===== src/rtl/clock_node_retune_sequencer.sv =====
// APB master that retunes one clock node: programs the override and setting
// registers, then polls the live frequency register until it matches or times out.
module clock_node_retune_sequencer #(
    parameter logic [31:0] BASE_ADDR     = 32'h0000_0000,
    parameter int unsigned POLL_LIMIT    = 256,
    parameter logic [31:0] SETTING_APPLY = 32'h0000_0001
) (
    input  logic        clock,
    input  logic        async_resetn,
    input  logic        req_valid,
    output logic        req_ready,
    input  logic [31:0] req_frequency,
    input  logic [31:0] req_mindrift,
    input  logic [31:0] req_maxdrift,
    output logic        done_valid,
    output logic [1:0]  done_status,
    output logic [31:0] done_frequency,
    output logic        busy,
    output logic        psel,
    output logic        penable,
    output logic        pwrite,
    output logic [31:0] paddr,
    output logic [31:0] pwdata,
    input  logic [31:0] prdata,
    input  logic        pready,
    input  logic        pslverr
);
    localparam int CNT_W = $clog2(POLL_LIMIT + 1);
    localparam logic [CNT_W-1:0] POLL_LAST = CNT_W'(POLL_LIMIT - 1);

    typedef enum logic [1:0] {S_IDLE, S_SETUP, S_ACCESS, S_DONE} state_t;
    typedef enum logic [2:0] {W_FREQ, W_MIN, W_MAX, W_SET, POLL} step_t;

    state_t           state;
    state_t           state_nxt;
    step_t            step;
    logic [CNT_W-1:0] poll_cnt;
    logic [31:0]      freq_q;
    logic [31:0]      min_q;
    logic [31:0]      max_q;
    logic [31:0]      step_offset;
    logic [31:0]      step_wdata;
    logic             accept;
    logic             xfer_done;
    logic             poll_match;
    logic             poll_last;

    assign accept     = (state == S_IDLE) && req_valid;
    assign xfer_done  = (state == S_ACCESS) && pready;
    assign poll_match = (prdata == freq_q);
    assign poll_last  = (poll_cnt == POLL_LAST);

    always_ff @(posedge clock or negedge async_resetn) begin
        if (!async_resetn) begin
            state <= S_IDLE;
        end else begin
            state <= state_nxt;
        end
    end

    always_comb begin
        state_nxt = state;
        case (state)
            S_IDLE:   if (req_valid) state_nxt = S_SETUP;
            S_SETUP:  state_nxt = S_ACCESS;
            S_ACCESS: begin
                if (pready) begin
                    if (pslverr) begin
                        state_nxt = S_DONE;
                    end else if (step != POLL) begin
                        state_nxt = S_SETUP;
                    end else if (poll_match || poll_last) begin
                        state_nxt = S_DONE;
                    end else begin
                        state_nxt = S_SETUP;
                    end
                end
            end
            S_DONE:   state_nxt = S_IDLE;
            default:  state_nxt = S_IDLE;
        endcase
    end

    // Request words are only sampled at acceptance, so they need no reset.
    always_ff @(posedge clock) begin
        if (accept) begin
            freq_q <= req_frequency;
            min_q  <= req_mindrift;
            max_q  <= req_maxdrift;
        end
    end

    always_ff @(posedge clock or negedge async_resetn) begin
        if (!async_resetn) begin
            step           <= W_FREQ;
            poll_cnt       <= '0;
            done_status    <= 2'd0;
            done_frequency <= 32'd0;
        end else if (accept) begin
            step     <= W_FREQ;
            poll_cnt <= '0;
        end else if (xfer_done) begin
            if (pslverr) begin
                done_status <= 2'd1;
            end else if (step != POLL) begin
                step <= step_t'(step + 3'd1);
            end else if (poll_match) begin
                done_status    <= 2'd0;
                done_frequency <= prdata;
            end else if (poll_last) begin
                done_status    <= 2'd2;
                done_frequency <= prdata;
            end else begin
                poll_cnt <= poll_cnt + 1'b1;
            end
        end
    end

    always_comb begin
        step_offset = 32'h08;
        step_wdata  = 32'd0;
        case (step)
            W_FREQ:  begin step_offset = 32'h34; step_wdata = freq_q;        end
            W_MIN:   begin step_offset = 32'h38; step_wdata = min_q;         end
            W_MAX:   begin step_offset = 32'h3C; step_wdata = max_q;         end
            W_SET:   begin step_offset = 32'h30; step_wdata = SETTING_APPLY; end
            default: begin step_offset = 32'h08; step_wdata = 32'd0;         end
        endcase
    end

    // Bus outputs decode straight from state so an async reset idles the bus at once.
    always_comb begin
        req_ready  = 1'b0;
        busy       = 1'b1;
        done_valid = 1'b0;
        psel       = 1'b0;
        penable    = 1'b0;
        pwrite     = 1'b0;
        paddr      = 32'd0;
        pwdata     = 32'd0;
        case (state)
            S_IDLE: begin
                req_ready = 1'b1;
                busy      = 1'b0;
            end
            S_SETUP, S_ACCESS: begin
                psel    = 1'b1;
                penable = (state == S_ACCESS);
                pwrite  = (step != POLL);
                paddr   = BASE_ADDR + step_offset;
                pwdata  = step_wdata;
            end
            S_DONE:  done_valid = 1'b1;
            default: busy = 1'b0;
        endcase
    end
endmodule

===== config.mk =====
export PLATFORM = asap7
export DESIGN_NAME = clock_node_retune_sequencer
export DESIGN_NICKNAME = d
export VERILOG_FILES = /design/src/rtl/clock_node_retune_sequencer.sv
export SDC_FILE = /design/constraint.sdc
export NUM_CORES = 1
export LEC_CHECK = 0
export ABC_CLOCK_PERIOD_IN_PS = 510
export BUFFER_PORTS_ARGS = -buffer_cell BUFx2_ASAP7_75t_R
export CAP_MARGIN = 10
export CORE_MARGIN = 3
export CORE_UTILIZATION = 45
export CORNER = TC
export CTS_BUF_LIST = BUFx8_ASAP7_75t_R
export CTS_CLUSTER_DIAMETER = 50
export CTS_CLUSTER_SIZE = 30
export DETAILED_ROUTE_END_ITERATION = 10
export GPL_ROUTABILITY_DRIVEN = 0
export PLACE_DENSITY = 0.83
export SYNTH_ARGS = -nofsm -noshare
export SYNTH_HDL_FRONTEND = slang
export SYNTH_SLANG_ARGS = --single-unit

===== constraint.sdc =====
# times in ps, capacitances in fF
create_clock -name clock -period 510 [get_ports clock]
set_clock_uncertainty 10 [all_clocks]
set_input_delay 51 -clock clock [delete_from_list [all_inputs] [get_ports clock]]
set_output_delay 51 -clock clock [all_outputs]
set_load 1 [all_outputs]

After elaboration in Yosys (flattened, before gate mapping)

Index checks and enable logic that the tools add are counted.
Widths: inputs -> output; s select.

Bits in registers: 144
Latch bits: 0
RAM bits: 0
Bits in read-only memories: 0
Bits of input ports: 133
Output and inout port bits: 104
Word-level logic and storage cells: 76
Memories: 0

$add $sub $neg: 2
$mul: 0
Divide/modulo/power cells: 0
Magnitude comparators: 0
Equal/unequal tests: 16
Shifts and indexed selects: 0
Multiplexer cells: 32
Bitwise operators: 3
Reduce and logical (&&, ||, !) cells: 15

Operators by type and width:

| cell                | number |
|---|---|
| $pmux 32 s4         | 1 |
| $mux 32             | 3 |
| $mux 9              | 6 |
| $eq 32x32->1        | 1 |
| $pmux 6 s4          | 1 |
| $mux 2              | 9 |
| $mux 3              | 4 |
| $ne 2x2->1 const B  | 6 |
| $reduce_and 5->1    | 2 |
| $add 9x1->9 const B | 1 |
| $eq 9x8->1 const B  | 1 |
| $pmux 2 s4          | 1 |
| $eq 3x2->1 const B  | 2 |
| $mux 1              | 6 |
| $mux 6              | 1 |
| $reduce_bool 2->1   | 3 |
| $eq 2x2->1 const B  | 2 |
| $reduce_and 4->1    | 1 |
| $add 3x1->3 const B | 1 |
| $eq 3x1->1 const B  | 1 |
| $logic_not 3->1     | 1 |
| $ne 3x3->1 const B  | 1 |
| $not 1->1           | 3 |
| $reduce_and 3->1    | 1 |
| 8 further kinds     | 9 |

Depth between registers and ports, before layout

Gate-level depths: netlist of the first run.

Word-level depth: 7
Depth in mapped cells: 8
Gate-level depth less buffers: 6

Worst setup path after synthesis of the first run

No wires, ideal clock.

Path type: register -> register
Start point: reg poll_cnt[4]
End point: reg done_frequency[10]
Setup time: 27.6 ps
Arrival: 272.4 ps
Data required time: 472.4 ps
Slack: 200.0 ps
Cell stages (with the launch flop): 7
Path buffers: 2
Clock period less this slack: 310.0 ps
Cells stage by stage: DFFASRHQNx1 > OR5x1 > OR5x1 > AND2x2 > BUFx12f > BUFx12f > OAI22x1

Cells in the longest elaborated chain, start to end: 3

RTL lines:

| element                     | line | text |
|---|---|---|
| start: declaration          | 37   | `logic [CNT_W-1:0] poll_cnt;` |
| start signal: assignment    | 114  | `poll_cnt <= poll_cnt + 1'b1;` |
| $eq 9x8->1                  | 51   | `assign poll_last = (poll_cnt == POLL_LAST);` |
| $reduce_bool 2->1 (no line) | -    |  |
| $reduce_and 5->1 (no line)  | -    |  |
| end signal: assignment      | 109  | `done_frequency <= prdata;` |
| end signal: assignment      | 112  | `done_frequency <= prdata;` |
| end: declaration            | 17   | `output logic [31:0] done_frequency,` |

Every way passes these cells.
A chain may end at the register's enable or synchronous reset.

Worst setup path after layout of the first run

Start point: reg freq_q[27]
End point: reg done_frequency[2]

Cells in the longest elaborated chain, start to end: 3
Elaborated cells on any way between the ends: 4
Those cells by class: 1 x eq/ne; 1 x mux; 2 x reduce/logical

RTL lines:

| element                     | line | text |
|---|---|---|
| start: declaration          | 38   | `logic [31:0] freq_q;` |
| start signal: assignment    | 87   | `freq_q <= req_frequency;` |
| $eq 32x32->1 *              | 50   | `assign poll_match = (prdata == freq_q);` |
| $reduce_bool 2->1 (no line) | -    |  |
| $reduce_and 5->1 (no line)  | -    |  |

Every way passes the cells marked *; elsewhere a longest branch is shown, timed or not.

==> results.md, run 1 <==
* GR Overflow Total at 0
* Area grow syn2layout at 22.3%
* MaxCap Viol Count at 0
* Drt pass-1 iters at 4
* Crit path launch: freq_q[27]
* Post-synthesis compound-gate area fraction at 0.202
* Cell Pwr Density at around 12000 nW/um^2
* Share of cells above drive strength 1 at 0.399
* Die area at approximately 460 um^2
* Worst Slack Setup Final at about 110 ps
* Ys async rst share at 0.333
* Clk Latency, worst-skew pair at between 60 and 70 ps
* Root Driver: BUFx8
* Avg Cell Area, Syn at approximately 0.13 um^2
* Reg clk slew, reported paths at 19 ps
* Max clock buf depth at 2
* Chip Height at 21.5 um
* Placement Cell Area at between 100 and 150 um^2
* WL per Instance at ~2.4 um
* RR Endpoint: done_frequency[2]
* DRC viols at 0
* Synth Instances at 813
* Crit path kind: reg2reg
* Final WL at about 3.0 mm
* Register area share after synthesis at 0.427
* Post-synthesis adder-cell area fraction at 0
* I/O Buffers at about 210
* Largest net degree at the start of global routing at 117
* DIE WIDTH at around 22 um
* Critical Path Source Type: register
* Dpl hpwl at ~2.4 mm
* WP data arrival at about 430 ps
* Design area at about 130 um^2
* # diodes at 0
* R2R Setup Slk at around 110 ps
* Min Tclk post-route at 404 ps
* Wl on M2 at about 1.0 mm
* Final Hold Viols at 0
* Fill cells at between 1000 and 1500
* H-tree levels at 4
* Std cell rows at 56
* Via density per instance at 6.50
* Main flop type after synthesis: DFFHQNx1
* Final Slew Violations at 0
* R2R depth at 7
* M3 WL at approximately 1.2 mm
* Via Count at 8002
* Sum Neg Setup Slack at 0 ps
* # nets final at around 1200
* Worst r2r src: freq_q[27]
* CTS tree: done
* Layout Cells excl Fill at approximately 1200
* Maximum VDD drop at between 3 and 4 mV
* RSZ-0062 raised after global routing: false
* DRT iter0 DRCs at roughly 210
* Yosys cell types at 30
* Max frequency at between 2000 and 2500 MHz
* Worst-path fanout max at 32
* Setup Buffers After CTS at 0
* Status: complete, no violations
* Leakage at roughly 110 nW
* Register Area at roughly 46 um^2
* Core Footprint at around 230 um^2
* Post-synthesis xor/xnor area fraction at 0.0535
* Post-synthesis simple-gate area fraction at 0.214
* IO Count at around 240
* # placed instances at around 1100
* Num Clock Sinks at roughly 140
* Combinational family with the most area after synthesis: simple AND/OR/NAND/NOR gates
* Required @ worst endpoint at 540 ps
* Yosys Warn Count at 1
* Pre-CTS setup slack at about 120 ps
* Synth Register Bits at approximately 140
* Area of the multi-input gates at 50.8 um^2
* Final setup viols at 0
* Mapped cell area at 108 um^2
* Pwr Total at 1.64 mW
* M4 WL post-DR at ~520 um
* Vias in the first global route at about 7500
* Slew @ Worst Pin at ~320 ps
* Antenna Nets Post-Route at 0
* Worst slew margin at 0.00840
* TritonCTS buffer count at 17
* Tcrit/Tclk final at 0.792
* Min-Delay Path Class: in2reg
* Global-route wire length before repair at around 4.4 mm
* Crit end category: register
* Gr usage total at 0.0772
* Crit path to: done_frequency[2]
* Initial Util at 0.463
## cells in the mapped netlist, types with 2 or more instances
library cell  count  area [um^2]
AND5x1            3        0.350
BUFx12f           8         2.10
NOR2x1          101         8.84
AND4x2            2        0.233
OAI22x1          32         4.67
NAND2x1          72         6.30
INVx1            83         3.63
NOR3x1            2        0.321
AND2x2           40         3.50
XOR2x2           22         3.53
OA211x2          34         3.97
BUFx3             2        0.175
OR4x1             2        0.204
BUFx2            72         5.25
OR5x1             3        0.350
DFFHQNx1         96         28.0
AND4x1            8        0.816
OA21x2           38         3.88
AND3x1           17         1.49
AO21x1          105         9.19
XOR2x1           12         2.10
DFFASRHQNx1      48         18.2
OR3x1             3        0.262
NAND3x1           2        0.321
## where the power goes
group / internal (mW) / total, mW / switching (mW) / leakage [nW]
Clock: 0.138 / 0.258 / 0.120 / 5.34
Combinational: 0.412 / 0.751 / 0.340 / 74.1
Sequential: 0.528 / 0.632 / 0.104 / 31.1
Total: 1.08 / 1.64 / 0.564 / 111
## sequential cells by signal, indices dropped and copies added, names as in the netlist
signal	count
done_frequency	32
freq_q	32
max_q	32
min_q	32
poll_cnt	9
step	3
done_status	2
state	2
## repair_timing
action                                 CTS  global route
hold buffers                            61             4
endpoints found under the hold margin   61             4
resized for setup                        0             0
## worst min path at each step
stage / start / to / slack, ps / cells past startpoint
CTS: req_frequency[13] / freq_q[13] / 0.02 / 2
global placement: done_frequency[1] / done_frequency[1] / 47 / 1
global route: prdata[8] / done_frequency[8] / 0.8 / 3
floorplan: async_resetn / done_frequency[0] / 20 / 0
finish: prdata[7] / done_frequency[7] / 4 / 3
detailed placement: done_frequency[20] / done_frequency[20] / 48 / 1
## through the flow
stage | util | hold slack, ps
floorplan | - | 19.8
global placement | 0.529 | 47.1
detailed placement | 0.529 | 47.6
CTS | 0.566 | 0.0219
global route | 0.567 | 0.821
finish | 0.567 | 3.61
## kinds of logic (layout without fill, tap and decap cells)
family          Yosys count  after routing
flops                   144            144
buf+inv                 165            397
other cells               2             76
xor+xnor                 35             35
simple gates            257            257
compound gates          210            210
## routing by layer
layer  vias to the layer above  part of all wire  global-route usage
M7                           -                 0                   0
M6                           0                 0                   0
M5                           0              0.11              0.0507
M4                         162              0.17              0.0587
M3                         564              0.39               0.125
M2                        4148              0.33               0.152
M1                        3128                 -                   -
## cell usage in the layout, fill, tap and decap left out, drive strengths merged
master / count
BUF: 303
AO21: 105
NOR2: 101
DFFHQN: 96
INV: 94
NAND2: 72
DFFASRHQN: 48
TIEHI: 48
AND2: 40
OA21: 38
OA211: 34
XOR2: 34
OAI22: 32
TIELO: 28
AND3: 18
AND4: 10
OR3: 3
OR5: 3
AND5: 3
NOR3: 2
NAND3: 2
OR4: 2
OR2: 1
AO221: 1
XNOR2: 1
## layout make-up
cell class | instances | area share
clock buffer | 20 | 0.0264
clock inverter | 11 | 0.00485
inverter | 83 | 0.0274
multi-input combinational | 502 | 0.384
sequential | 144 | 0.349
tap | 112 | 0.0247
tie | 76 | 0.0251
timing repair buffer | 283 | 0.159
## worst max-delay path, stage by stage (launching register included)
cell      delay (ps)
DFFHQNx1          74
XOR2x1            30
AND4x1            32
AND5x1            47
NAND3x1           47
AND2x2            40
BUFx3             56
OAI22x1           33
No activity file was read; power rests on OpenSTA's default activity.
==> run 2: changes to the inputs <==
--- a/config.mk
+++ b/config.mk
@@ -5,7 +5,7 @@
 export SDC_FILE = /design/constraint.sdc
 export NUM_CORES = 1
 export LEC_CHECK = 0
-export ABC_CLOCK_PERIOD_IN_PS = 510
+export ABC_CLOCK_PERIOD_IN_PS = 395
 export BUFFER_PORTS_ARGS = -buffer_cell BUFx2_ASAP7_75t_R
 export CAP_MARGIN = 10
 export CORE_MARGIN = 3
==> constraint.sdc (replaced) <==
# times in ps, capacitances in fF
create_clock -name clock -period 395 [get_ports clock]
set_clock_uncertainty 10 [all_clocks]
set_input_delay 39.5 -clock clock [delete_from_list [all_inputs] [get_ports clock]]
set_output_delay 39.5 -clock clock [all_outputs]
set_load 1 [all_outputs]
==> run 2 against run 1 <==
Against the previous run:
- cell count rose by 4.9%
- global-route usage barely moved
- critical path depth fell by 3
- power rose by 31%
- non-clock buffer count rose by 59
- first-iteration DRC count rose by 8.9%
- combinational power rose by 31%
- wire length rose by 3.7%
- sequential power rose by 28%
- largest cell class unchanged
- largest power group unchanged
- highest routed layer unchanged
==> results.md, run 2 (synthesized netlist as in run 1, its figures left out) <==
* Status: complete, no violations
* P_int at 1.40 mW
* Slew @ Worst Pin at 208 ps
* Most frequent cells in the layout: BUFx2 (325), AO21x1 (105), NOR2x1 (101), DFFHQNx1 (96), INVx1 (83)
* R2R depth at 7
* Critical Path Source Type: register
* Via Count at 8443
* Min Tclk post-route at between 300 and 400 ps
* Antenna Nets Post-Route at 0
* Commonest non-fill, non-tap cell in the layout: BUFx2
* Tcrit/Tclk final at 0.907
* # nets final at about 1300
* DRT iter0 DRCs at 232
* DIE WIDTH at between 20 and 25 um
* Num Clock Sinks at between 100 and 150
* Largest net degree at the start of global routing at 84
* Final Hold Viols at 0
* Pwr Total at ~2.1 mW
* NetSw at 743 uW
* CTS tree: done
* Post-layout util at 0.588
* Max clock buf depth at 2
* Sum Neg Setup Slack at 0 ps
* TritonCTS buffer count at 17
* Worst-path fanout max at 34
* Crit end category: primary output
* Maximum VDD drop at 4.86 mV
* Design area at 137 um^2
* WL per Instance at roughly 2.4 um
* DRC viols at 0
* Cell Pwr Density at approximately 16000 nW/um^2
* Worst slew margin at 0.349
* GR Overflow Total at 0
* Vias in the first global route at between 7000 and 8000
* CP Buf/Inv Count at 1
* # diodes at 0
* H-tree levels at 4
* Placement Cell Area at 124 um^2
* Setup Buffers After CTS at 0
* Share of cells above drive strength 1 at 0.435
* Clk Latency, worst-skew pair at around 64 ps
* Required @ worst endpoint at 346 ps
* Sequential share of power at 0.379
* Combinational power share at 0.459
* Final Slew Violations at 0
* Delay of the slowest critical-path stage at ~80 ps
* Initial Util at 0.463
* Core Footprint at between 200 and 250 um^2
* Top delay family on crit path: flip-flops
* Dpl hpwl at 2.43 mm
* MaxCap Viol Count at 0
* WP depth at 4
* Final hold slack at a little over 2 ps
* Crit path kind: reg2out
* Hold depth at 3
* Final setup viols at 0
* Root Driver: BUFx8
* Max frequency at about 2800 MHz
* Chip Height at between 20 and 25 um
* Die area at roughly 460 um^2
* IO Count at ~240
* Area grow syn2layout at 26.9%
* Crit path cell chain: XOR2x2 > AND2x4 > OA21x2 > BUFx2
* Reg clk slew, reported paths at about 17 ps
* Clock network power share at 0.162
* Drt pass-1 iters at 4
* Leakage at around 120 nW
* Gr usage total at 0.0774
* Sw frac at 0.347
* Min-Delay Path Class: in2reg
* Final WL at ~3.1 mm
* Global-route wire length before repair at approximately 4.4 mm
* Std cell rows at 56
* WP data arrival at 309 ps
* I/O Buffers at approximately 210
* RSZ-0062 raised after global routing: false
* Slowest CP cell: DFFASRHQNx1
* Via density per instance at between 6 and 7
-- run 2: cell types whose count changed in the layout (fill, tap and decap cells not counted) --
cell,before,now
BUFx2,273,325
INVx3,4,5
AND2x4,0,1
INVx5,0,1
INVx2,0,5
INVx1,89,83
BUFx6f,2,8
AND2x2,40,39
BUFx3,7,8
-- run 2: per-stage QoR --
stage | worst slack [ps] | instances
3_3_place_gp | 70.5 | 1142
3_5_place_dp | 67.8 | 1142
4_1_cts | 6.66 | 1272
6_report | 36.7 | 1291
2_1_floorplan | 85.0 | 887
5_1_grt | 25.6 | 1291
-- run 2: final timing paths --
check | end | startpoint | slack, ps
min in group asynchronous | poll_cnt[7] | async_resetn | 3
hold / removal | max_q[28] | req_maxdrift[28] | 2
setup reg to reg | done_frequency[17] | freq_q[26] | 61
max in group asynchronous | done_frequency[8] | async_resetn | 325
hold reg to reg | done_frequency[9] | done_frequency[9] | 47
setup / recovery | pwdata[5] | state[0] | 37
-- run 2: worst reg2reg max path: cells and delay by family, from the launching register on --
family | cells | stage delay (ps)
AOI/OAI and AO/OA | 2 | 60
xor gates and xnor gates | 1 | 43
buffers and inverters | 1 | 41
DFF | 1 | 67
and+or+nand+nor | 3 | 106
-- run 2: final cells by class --
class                      count  area (um^2)
sequential                   144         46.2
fill                        1086         96.1
clock inverter                12        0.846
tie                           76         3.32
clock buffer                  20         3.50
tap                          112         3.27
inverter                      83         3.63
timing repair buffer         342         25.8
multi-input combinational    502         50.9
-- run 2: what timing repair did --
item | in CTS | in global routing
endpoints found under the hold margin | 98 | 19
gates resized for setup | 0 | 1
hold buffers | 98 | 19
endpoints found under the setup margin | 0 | 14
-- run 2: per-layer routing --
metal  share of wire  global-route usage  wire (um)
M3              0.41               0.129       1270
M2              0.33               0.152       1040
M6                 0                   0          0
M5             0.092              0.0455        286
M4              0.17              0.0607        519
M7                 0                   0          0
-- run 2: power by group through the flow --
stage	clock network (mW)	registers, mW	logic [mW]
2_1_floorplan	0	0.806	0.763
3_3_place_gp	0	0.821	0.959
3_5_place_dp	0	0.825	0.959
4_1_cts	0.348	0.811	0.982
5_1_grt	0.361	0.821	1.03
6_report	0.346	0.812	0.983
